<file path="config.mk">
export PLATFORM = asap7
export DESIGN_NAME = shift_capture
export DESIGN_NICKNAME = d
export VERILOG_FILES = /design/src/rtl/shift_capture_pkg.sv /design/src/rtl/shift_edge_det.sv /design/src/rtl/shift_capture.sv
export SDC_FILE = /design/constraint.sdc
export NUM_CORES = 1
export LEC_CHECK = 0
export ABC_CLOCK_PERIOD_IN_PS = 280
export BUFFER_PORTS_ARGS = -buffer_cell BUFx2_ASAP7_75t_R
export CAP_MARGIN = 20
export CORE_UTILIZATION = 35
export CORNER = TC
export DETAILED_ROUTE_END_ITERATION = 10
export SYNTH_ARGS = -nofsm -noshare
export SYNTH_HDL_FRONTEND = slang
export SYNTH_HIERARCHICAL = 1
export SYNTH_MINIMUM_KEEP_SIZE = 0
export SYNTH_SLANG_ARGS = --single-unit
</file>
<file path="constraint.sdc">
# times in ps, capacitances in fF
create_clock -name clk -period 280 [get_ports clk]
set_input_delay 56 -clock clk [delete_from_list [all_inputs] [get_ports clk]]
set_output_delay 56 -clock clk [all_outputs]
set_load 3 [all_outputs]
</file>
<file path="src/rtl/shift_capture_pkg.sv">
// rtl/shift_capture_pkg.sv - FSM encoding shared by the shift_capture slice
package shift_capture_pkg;

  typedef enum logic [1:0] {
    ST_IDLE  = 2'd0,
    ST_SHIFT = 2'd1,
    ST_HOLD  = 2'd2
  } cap_state_t;

endpackage

</file>
<file path="src/rtl/shift_edge_det.sv">
// rtl/shift_edge_det.sv - registered rising-edge detector for serclk
module shift_edge_det (
  input  logic clk,
  input  logic reset,
  input  logic serclk,
  output logic rise
);

  logic serclk_q;

  always_ff @(posedge clk or negedge reset) begin
    if (!reset) begin
      serclk_q <= 1'b0;
    end else begin
      serclk_q <= serclk;
    end
  end

  assign rise = serclk && !serclk_q;

endmodule

</file>
<file path="src/rtl/shift_capture.sv">
// rtl/shift_capture.sv - serial-to-parallel capture behind shift_ctrl, MSB first
module shift_capture
  import shift_capture_pkg::*;
#(
  parameter int WIDTH = 8
) (
  input  logic             clk,
  input  logic             reset,
  input  logic             shld,
  input  logic             serclk,
  input  logic             done,
  input  logic             sdata,
  input  logic             err_clr,
  output logic [WIDTH-1:0] data_out,
  output logic             data_valid,
  input  logic             data_ready,
  output logic             overrun,
  output logic             frame_err,
  output logic             busy
);

  localparam int CW = $clog2(WIDTH + 1);
  localparam logic [CW-1:0] LAST = CW'(WIDTH - 1);

  cap_state_t       state;
  logic [CW-1:0]    bitcnt;
  logic [WIDTH-1:0] sr;
  logic             armed;
  logic             rise;
  logic             sr_msb_unused;

  assign sr_msb_unused = sr[WIDTH-1];

  shift_edge_det u_edge (
    .clk    (clk),
    .reset  (reset),
    .serclk (serclk),
    .rise   (rise)
  );

  // armed stays low after reset until shld is seen low, so a frame already in
  // flight when reset releases is never captured as if it were a fresh one.
  always_ff @(posedge clk or negedge reset) begin
    if (!reset) begin
      state      <= ST_IDLE;
      bitcnt     <= '0;
      sr         <= '0;
      armed      <= 1'b0;
      data_out   <= '0;
      data_valid <= 1'b0;
      overrun    <= 1'b0;
      frame_err  <= 1'b0;
      busy       <= 1'b0;
    end else begin
      if (err_clr) begin
        overrun   <= 1'b0;
        frame_err <= 1'b0;
      end
      if (data_valid && data_ready) begin
        data_valid <= 1'b0;
      end

      if (!shld) begin
        armed  <= 1'b1;
        state  <= ST_IDLE;
        busy   <= 1'b0;
        bitcnt <= '0;
      end else begin
        case (state)
          ST_IDLE: begin
            if (armed) begin
              state <= ST_SHIFT;
              busy  <= 1'b1;
            end
          end
          ST_SHIFT: begin
            if (done) begin
              frame_err <= 1'b1;
              state     <= ST_HOLD;
              busy      <= 1'b0;
            end else if (rise) begin
              sr     <= {sr[WIDTH-2:0], sdata};
              bitcnt <= bitcnt + CW'(1);
              if (bitcnt == LAST) begin
                state <= ST_HOLD;
                busy  <= 1'b0;
                if (!data_valid || data_ready) begin
                  data_out   <= {sr[WIDTH-2:0], sdata};
                  data_valid <= 1'b1;
                end else begin
                  overrun <= 1'b1;
                end
              end
            end
          end
          ST_HOLD: begin
            if (rise) begin
              frame_err <= 1'b1;
            end
          end
          default: begin
            state <= ST_IDLE;
            busy  <= 1'b0;
          end
        endcase
      end
    end
  end

endmodule

</file>
==> flow_metrics.env, run 1 <==
export IMPL_rows=26
export IMPL_async_flop_share_pct=100.0
export IMPL_critPathCaptureType="register"
export IMPL_core_um2=49.66
export IMPL_tns_ps=0
export IMPL_vias_per_cell=5.290
export IMPL_postRouteAntennaNets=0
export IMPL_postSynthCellCount=114
export IMPL_synth_common_cells="DFFASRHQNx1, INVx1, AOI21x1"
export IMPL_finalWorstSetupSlack_ps=39.69
export IMPL_slew_headroom_pct=64.66
export IMPL_synth_area_top_cells="DFFASRHQNx1, AOI21x1, AND3x1"
export IMPL_dpl_hpwl_um=222.4
export IMPL_intPower_w=0.0001140
export IMPL_cts_setup_buffers=0
export IMPL_antenna_cells=0
export IMPL_cts_tree="built"
export IMPL_grt_pass1_wl_um=481
export IMPL_syn_to_final_growth_pct=21.91
export IMPL_synth_top_area_cell="DFFASRHQNx1"
export IMPL_worstSkewPairLatency_ps=49
export IMPL_cts_root_buf="BUFx2"
export IMPL_maxSlewViolCount=0
export IMPL_htreeDepth=1
export IMPL_grt_max_degree=27
export IMPL_power_leakage_nw=15.37
export IMPL_crit_arrival_ps=271
export IMPL_dpl_worst_slack_ps=41.16
export IMPL_start_util_pct=35.64
export IMPL_grt_pass1_vias=1082
export IMPL_globalRoute_totalOverflow=0
export IMPL_cts_made_buffers=3
export IMPL_seq_area_frac_synth_pct=55.68
export IMPL_yosys_register_bits=26
export IMPL_dieWidth_um=9.111
export IMPL_r2r_slack_ps=40
export IMPL_die_area_um2=83.01
export IMPL_syn_cell_area_um2=17.70
export IMPL_ios=20
export IMPL_rsz0062_at_grt="false"
export IMPL_worstPathRequired_ps=311
export IMPL_min_from="err_clr"
export IMPL_setup_violations=0
export IMPL_max_vdd_ir_drop_v=0.001430
export IMPL_status="completed"
export IMPL_dieHeight_um=9.111
export IMPL_holdPathEnd="overrun$_DFF_PN0_"
export IMPL_fin_crit_sh_pct=85.83
export IMPL_gp_congestion=0.5051
export IMPL_cap_violations=0
export IMPL_postSynthAreaPerCell_um2=0.1553
export IMPL_dr_pass1_iters=2
export IMPL_ys_warn_count=33
export IMPL_power_share_sequential_pct=59.7
export IMPL_start_kind="register"
export IMPL_gr_usage_all_layers_pct=4.712
export IMPL_drive_above_1_share_pct=29.11
export IMPL_period_needed_ps=240.3
export IMPL_fin_nets=168
export IMPL_fillers=273
export IMPL_cp_max_fo=9
export IMPL_synthFlopType="DFFASRHQNx1"
export IMPL_finalHoldViolCount=0
export IMPL_reg2reg_from="busy$_DFFE_PN0P_"
export IMPL_max_freq_mhz=4161
export IMPL_critPathKind="reg2reg"
export IMPL_ys_types=24
export IMPL_reg2reg_to="data_out[7]$_DFFE_PN0P_"
export IMPL_hold_path_class="in2reg"
export IMPL_holdPathStages=2
export IMPL_sw_frac_of_total_pct=31.12
export IMPL_p_sw_w=0.00005151
export IMPL_synth_most_common_cell="DFFASRHQNx1"
export IMPL_r2r_cells=4
export IMPL_pwr_share_clk_pct=25.0
export IMPL_clock_path_buffers=2
export IMPL_drt_iter0_drc=20
export IMPL_p_per_area_nw_per_um2=7672
export IMPL_p_total_w=0.0001655
export IMPL_clock_sinks=26
export IMPL_drc=0
export IMPL_wirelength_um=285
export IMPL_vias=1111
export IMPL_drt_wirelength_per_cell_um=1.357
export IMPL_synth_top_area_share_pct=55.68
export IMPL_path_clk_slew_ps=40
export IMPL_tightest_slew_ps=113.1
export IMPL_fin_skew_ps=4.488
export IMPL_combPwrFrac_pct=15.3
export IMPL_numPortBuffers=19
## final cells by class
class                      count  area [µm²]  area share (%)
inverter                      20      0.8748           4.054
sequential                    26       9.856           45.68
timing repair buffer          20       1.458           6.757
multi-input combinational     63       6.517           30.20
clock buffer                   3      0.2187           1.014
tap                           52       1.516           7.027
tie                           26       1.137           5.270
## flip-flops by register name, summed over array words and instances (netlist names)
| register | count |
|---|---|
| data_valid | 1 |
| data_out | 8 |
| bitcnt | 4 |
| overrun | 1 |
| busy | 1 |
| state | 1 |
| u_edge/serclk_q | 1 |
| armed | 1 |
| sr | 7 |
| frame_err | 1 |
## cells by family (layout without fill, tap and decap cells)
group           count (synthesis)  in the layout  synth area share (%)
other cells                     2             26                0.4942
simple gates                   40             40                 21.66
buf+inv                        23             43                 7.002
flops                          26             26                 55.68
xor+xnor                        1              1                0.9061
compound gates                 22             22                 14.25
## through the flow
step,instances,hold slack (ps),cell area [µm²],util (%)
2_1_floorplan,138,34.84,18.75,-
3_3_place_gp,206,56.58,21.29,42.87
3_5_place_dp,206,56.08,21.29,42.87
4_1_cts,209,0.7618,21.51,43.31
5_1_grt,210,6.528,21.58,43.45
6_report,210,8.453,21.58,43.45
## worst max-delay path, cell delays in order, from the launching register on
cell         delay (ps)
DFFASRHQNx1          85
NOR2x2               23
AND4x1               61
NAND2x2              33
AOI21x1              18
## cell usage in the layout (no fill, tap or decap)
master       netlist  final
OR2x2              3      3
AO21x1             2      2
AO32x1             1      1
AND3x1            12     12
NAND2x2            1      1
OR5x2              1      1
OA21x2             2      2
AND4x2             3      3
NOR2x1             2      2
AND2x4             1      1
TIEHIx1            2     26
BUFx2              1     23
NOR2x2             1      1
AND2x2             9      9
NAND2x1            5      5
XOR2x2             1      1
OAI22x1            1      1
AO22x1             2      2
AOI21x1           13     13
AO21x2             1      1
DFFASRHQNx1       26     26
INVx1             20     20
AND4x1             2      2
## per-layer routing
| metal | wire length [µm] | up-vias | track usage, % |
|---|---|---|---|
| M1 | - | 431 | - |
| M2 | 105 | 616 | 9.706 |
| M3 | 145 | 53 | 9.524 |
| M4 | 25 | 11 | 2.055 |
| M5 | 8 | 0 | 1.719 |
| M6 | 0 | 0 | 0 |
| M7 | 0 | - | 0 |
## power groups by stage
stage | Clock (W) | Sequential, W | Combinational, W
floorplan | 0 | 0.000101 | 0.0000189
global placement | 0 | 0.000102 | 0.0000248
detailed placement | 0 | 0.000102 | 0.0000251
CTS | 0.0000434 | 0.0000990 | 0.0000252
global route | 0.0000453 | 0.0000994 | 0.0000271
finish | 0.0000414 | 0.0000987 | 0.0000254
## worst max-delay path by stage
stage,depth (start not counted),startpoint,end,slack (ps)
finish,4,busy$_DFFE_PN0P_,data_out[7]$_DFFE_PN0P_,40
global route,4,busy$_DFFE_PN0P_,data_out[7]$_DFFE_PN0P_,29
CTS,4,busy$_DFFE_PN0P_,data_out[7]$_DFFE_PN0P_,40
detailed placement,4,busy$_DFFE_PN0P_,data_out[7]$_DFFE_PN0P_,41
global placement,4,busy$_DFFE_PN0P_,data_out[6]$_DFFE_PN0P_,45
floorplan,4,state[1]$_DFFE_PN0P_,bitcnt[1]$_DFFE_PN0P_,66
## timing repair
item / 4_1_cts / 5_1_grt
hold buffers: 0 / 1
resized for setup: 0 / 0
endpoints found under the hold margin: 0 / 1
Power figures use the tool's default switching activity.
==> run 2, diff against run 1 <==
--- a/config.mk
+++ b/config.mk
@@ -8,9 +8,11 @@
 export ABC_CLOCK_PERIOD_IN_PS = 280
 export BUFFER_PORTS_ARGS = -buffer_cell BUFx2_ASAP7_75t_R
 export CAP_MARGIN = 20
-export CORE_UTILIZATION = 35
+export CORE_UTILIZATION = 45
 export CORNER = TC
+export CTS_BUF_LIST = BUFx4_ASAP7_75t_R BUFx8_ASAP7_75t_R
 export DETAILED_ROUTE_END_ITERATION = 10
+export PLACE_DENSITY = 0.67
 export SYNTH_ARGS = -nofsm -noshare
 export SYNTH_HDL_FRONTEND = slang
 export SYNTH_HIERARCHICAL = 1
==> flow_metrics.env, run 2 (same netlist as run 1, synthesis figures left out) <==
export IMPL_dr_wl_m4_um=20
export IMPL_p_per_area_nw_per_um2=8138
export IMPL_drt_wirelength_per_cell_um=1.348
export IMPL_slew_headroom_pct=64.52
export IMPL_multiInputGateArea_um2=6.517
export IMPL_htreeDepth=1
export IMPL_fin_hold_ws_ps=1.950
export IMPL_fin_nets=167
export IMPL_vias_per_cell=5.328
export IMPL_power_leakage_nw=15.46
export IMPL_setup_violations=0
export IMPL_hold_path_class="in2reg"
export IMPL_antenna_cells=0
export IMPL_fillers=192
export IMPL_max_freq_mhz=4189
export IMPL_core_um2=36.89
export IMPL_cp_max_fo=5
export IMPL_cts_tree="built"
export IMPL_dieWidth_um=8.271
export IMPL_status="completed"
export IMPL_final_cell_mix="DFFASRHQNx1, TIEHIx1, INVx1, BUFx2, AOI21x1"
export IMPL_grt_pass1_vias=1069
export IMPL_rows=22
export IMPL_crit_arrival_ps=183
export IMPL_largest_reg_flops=8
export IMPL_start_kind="register"
export IMPL_wl_m3_um=128
export IMPL_dpl_hpwl_um=213.9
export IMPL_cts_made_buffers=3
export IMPL_gr_usage_all_layers_pct=5.311
export IMPL_syn_to_final_growth_pct=20.68
export IMPL_maxSlewViolCount=0
export IMPL_path_clk_slew_ps=26
export IMPL_crit_chain="INVx1 > BUFx2"
export IMPL_vias=1071
export IMPL_worstPathRequired_ps=224
export IMPL_clock_sinks=26
export IMPL_critPathCaptureType="output port"
export IMPL_worstSkewPairLatency_ps=54
export IMPL_globalRoute_totalOverflow=0
export IMPL_cap_violations=0
export IMPL_postRouteAntennaNets=0
export IMPL_p_total_w=0.0001738
export IMPL_dieHeight_um=8.271
export IMPL_final_cells=201
export IMPL_cts_resized=0
export IMPL_fin_crit_sh_pct=85.25
export IMPL_gp_congestion=0.4860
export IMPL_topRoutingLayerUsed="M5"
export IMPL_place_inst=198
export IMPL_die_area_um2=68.41
export IMPL_reg_top3="data_out (8), sr (7), bitcnt (4)"
export IMPL_crit_path_max_incr_delay_ps=80
export IMPL_drive_above_1_share_pct=28.66
export IMPL_wl_m2_um=113
export IMPL_drc=0
export IMPL_grt_pass1_wl_um=461
export IMPL_tns_ps=0
export IMPL_critPathKind="reg2out"
export IMPL_fin_skew_ps=3.095
export IMPL_cts_setup_buffers=0
export IMPL_cts_hold_buf=0
export IMPL_grt_max_degree=27
export IMPL_finalHoldViolCount=0
export IMPL_r2r_slack_ps=44
export IMPL_tightest_slew_ps=113.5
export IMPL_dr_pass1_iters=2
export IMPL_max_vdd_ir_drop_v=0.002579
export IMPL_drt_iter0_drc=23
export IMPL_numPortBuffers=19
export IMPL_clock_path_buffers=2
export IMPL_period_needed_ps=238.7
export IMPL_start_util_pct=47.98
export IMPL_rsz0062_at_grt="false"
export IMPL_largest_register="data_out"
export IMPL_ios=20
export IMPL_wirelength_um=271
export IMPL_regArea_um2=9.856
export IMPL_cts_root_buf="BUFx4"
export IMPL_critical_path_slowest_cell="DFFASRHQNx1"
-- run 2: cell count changes in the layout (fill, tap and decap cells not counted), sizes merged --
| cell | change |
|---|---|
| BUF | -1 |
-- run 2: final cells by class --
| type | count | area share [%] |
|---|---|---|
| Clock buffer | 3 | 1.433 |
| Inverter | 20 | 4.096 |
| Tie cell | 26 | 5.324 |
| Sequential cell | 26 | 46.14 |
| Multi-Input combinational cell | 63 | 30.51 |
| Tap cell | 44 | 6.007 |
| Timing Repair Buffer | 19 | 6.485 |
-- run 2: final timing paths --
check,start,end,cells after the start
max,busy$_DFFE_PN0P_,busy,2
min,serclk,u_edge/serclk_q$_DFF_PN0_,1
max reg2reg,busy$_DFFE_PN0P_,data_out[0]$_DFFE_PN0P_,4
min reg2reg,armed$_DFFE_PN0N_,armed$_DFFE_PN0N_,1
max in group asynchronous,reset,sr[5]$_DFFE_PN0P_,1
min in group asynchronous,reset,data_out[0]$_DFFE_PN0P_,1
-- run 2: metrics by stage --
step | setup WS [ps] | utilization, % | cell area, µm²
after floorplan | 65.69 | - | 18.75
after global placement | 47.65 | 57.08 | 21.05
after detailed placement | 42.03 | 57.08 | 21.05
after CTS | 41.50 | 57.91 | 21.36
after global routing | 34.89 | 57.91 | 21.36
final | 41.30 | 57.91 | 21.36
-- run 2: worst max-delay path, delay by kind of cell, from the launching register on --
family	cells	cell delay (ps)
flip-flops	1	80
buffers and inverters	2	48
-- run 2: layer usage --
layer | track usage, % | vias up
M2 | 12.65 | 590
M1 | - | 429
M4 | 1.597 | 12
M5 | 2.062 | 0
M6 | 0 | 0
M3 | 9.840 | 40
M7 | 0 | -
-- run 2: report_power, final --
part,internal [W],switching [W]
clock network,0.0000197,0.0000299
registers,0.0000924,0.00000673
logic,0.0000106,0.0000145
total,0.000123,0.0000511
==> run 3, diff against run 2 <==
--- a/config.mk
+++ b/config.mk
@@ -8,13 +8,17 @@
 export ABC_CLOCK_PERIOD_IN_PS = 280
 export BUFFER_PORTS_ARGS = -buffer_cell BUFx2_ASAP7_75t_R
 export CAP_MARGIN = 20
-export CORE_UTILIZATION = 45
+export CELL_PAD_IN_SITES_DETAIL_PLACEMENT = 1
+export CELL_PAD_IN_SITES_GLOBAL_PLACEMENT = 2
+export CORE_UTILIZATION = 40
 export CORNER = TC
 export CTS_BUF_LIST = BUFx4_ASAP7_75t_R BUFx8_ASAP7_75t_R
 export DETAILED_ROUTE_END_ITERATION = 10
-export PLACE_DENSITY = 0.67
+export PLACE_DENSITY_LB_ADDON = 0.1
+export SLEW_MARGIN = 10
 export SYNTH_ARGS = -nofsm -noshare
 export SYNTH_HDL_FRONTEND = slang
 export SYNTH_HIERARCHICAL = 1
 export SYNTH_MINIMUM_KEEP_SIZE = 0
 export SYNTH_SLANG_ARGS = --single-unit
+export TNS_END_PERCENT = 20
==> flow_metrics.env, run 3 (same netlist as run 1, synthesis figures left out) <==
export IMPL_status="completed"
export IMPL_worstPathRequired_ps=224
export IMPL_core_um2=42.69
export IMPL_p_per_area_nw_per_um2=8141
export IMPL_cp_startpoint="busy$_DFFE_PN0P_"
export IMPL_finalCoreUtilization_pct=50.31
export IMPL_htreeDepth=1
export IMPL_setup_violations=0
export IMPL_vias_per_cell=5.410
export IMPL_maxSlewViolCount=0
export IMPL_fin_skew_ps=2.916
export IMPL_cts_setup_buffers=0
export IMPL_rsz0062_at_grt="false"
export IMPL_holdPathStages=1
export IMPL_slew_headroom_pct=64.98
export IMPL_largest_register="data_out"
export IMPL_critical_path_slowest_cell="DFFASRHQNx1"
export IMPL_crit_buf_inv=2
export IMPL_postRouteAntennaNets=0
export IMPL_dpl_worst_slack_ps=41.27
export IMPL_cp_max_fo=5
export IMPL_reg2reg_to="data_out[7]$_DFFE_PN0P_"
export IMPL_r2r_cells=4
export IMPL_period_needed_ps=238.4
export IMPL_crit_arrival_ps=182
export IMPL_sw_frac_of_total_pct=29.79
export IMPL_drc=0
export IMPL_grt_max_degree=27
export IMPL_largest_reg_flops=8
export IMPL_fin_crit_sh_pct=85.14
export IMPL_dpl_hpwl_um=239
export IMPL_dieWidth_um=8.652
export IMPL_max_vdd_ir_drop_v=0.001946
export IMPL_cap_violations=0
export IMPL_tightest_slew_ps=112.1
export IMPL_gr_usage_all_layers_pct=5.231
export IMPL_max_freq_mhz=4195
export IMPL_gp_congestion=0.4927
export IMPL_cp_top_family="flip-flops"
export IMPL_dr_pass1_iters=2
export IMPL_drt_wirelength_per_cell_um=1.468
export IMPL_hold_path_class="in2reg"
export IMPL_drive_above_1_share_pct=28.66
export IMPL_grt_pass1_wl_um=504
export IMPL_drt_iter0_drc=21
export IMPL_r2r_slack_ps=44
export IMPL_worstSkewPairLatency_ps=53
export IMPL_power_leakage_nw=15.46
export IMPL_finalWorstSetupSlack_ps=41.61
export IMPL_vias=1109
export IMPL_crit_chain="INVx1 > BUFx2"
export IMPL_antenna_cells=0
export IMPL_critPathCaptureType="output port"
export IMPL_crit_path_max_incr_delay_ps=81
export IMPL_cts_resized=0
export IMPL_combPwrFrac_pct=14.4
export IMPL_cts_tree="built"
export IMPL_reg2reg_from="busy$_DFFE_PN0P_"
export IMPL_numPortBuffers=19
export IMPL_holdPathEnd="u_edge/serclk_q$_DFF_PN0_"
export IMPL_start_kind="register"
export IMPL_pwr_share_clk_pct=28.8
export IMPL_rows=24
export IMPL_fin_nets=167
export IMPL_path_clk_slew_ps=26
export IMPL_die_area_um2=74.86
export IMPL_clock_path_buffers=2
export IMPL_clock_sinks=26
export IMPL_p_sw_w=0.00005207
export IMPL_cts_hold_buf=0
export IMPL_min_from="serclk"
export IMPL_final_cell_mix="DFFASRHQNx1, TIEHIx1, INVx1, BUFx2, AOI21x1"
export IMPL_intPower_w=0.0001227
export IMPL_reg_top3="data_out (8), sr (7), bitcnt (4)"
export IMPL_syn_to_final_growth_pct=21.34
export IMPL_tns_ps=0
export IMPL_globalRoute_totalOverflow=0
export IMPL_start_util_pct=41.46
export IMPL_critPathKind="reg2out"
export IMPL_cts_made_buffers=3
export IMPL_grt_pass1_vias=1031
export IMPL_power_share_sequential_pct=56.9
export IMPL_cts_root_buf="BUFx4"
export IMPL_dieHeight_um=8.652
export IMPL_ios=20
export IMPL_finalHoldViolCount=0
export IMPL_wirelength_um=301
==> run 3: worst max-delay path by stage <==
stage / slack (ps) / cells past startpoint / end
after floorplan: 66 / 4 / bitcnt[1]$_DFFE_PN0P_
after global placement: 45 / 4 / data_out[3]$_DFFE_PN0P_
after detailed placement: 41 / 4 / data_out[7]$_DFFE_PN0P_
after CTS: 41 / 2 / busy
after global routing: 35 / 4 / data_out[7]$_DFFE_PN0P_
final: 42 / 2 / busy
==> run 3: metrics by stage <==
stage / instances / power [W] / hold WS (ps) / cell area (µm²)
final: 205 / 0.0001748 / 1.333 / 21.48
after global routing: 205 / 0.0001813 / 0.1913 / 21.48
after CTS: 205 / 0.0001765 / 1.547 / 21.48
after detailed placement: 202 / 0.0001277 / 56.60 / 21.17
after global placement: 202 / 0.0001271 / 56.19 / 21.17
after floorplan: 138 / 0.0001199 / 34.84 / 18.75
==> run 3: area by class of cell <==
class	count	area (µm²)
Tap cell	48	1.400
Fill cell	304	21.21
Inverter	20	0.8748
Multi-Input combinational cell	63	6.517
Timing Repair Buffer	19	1.385
Tie cell	26	1.137
Clock buffer	3	0.3062
Sequential cell	26	9.856
==> run 3: metal layers <==
metal  track usage, %  wire, µm  vias up
M1                  -         -      429
M2              12.19       123      624
M3              9.857       147       41
M4              1.415        17       15
M5              2.166        12        0
M6                  0         0        0
M7                  0         0        -
==> run 3: worst reg2reg max path, delay by kind of cell, from the launching register on <==
kind,cells,stage delay (ps)
simple gates,3,118
flops,1,81
compound gates,1,19
==> run 3: power groups by stage <==
stage	clock network, W	registers (W)	logic (W)
floorplan	0	0.000101	0.0000189
global placement	0	0.000102	0.0000248
detailed placement	0	0.000102	0.0000253
CTS	0.0000515	0.0000996	0.0000253
global route	0.0000545	0.000100	0.0000268
finish	0.0000503	0.0000994	0.0000251
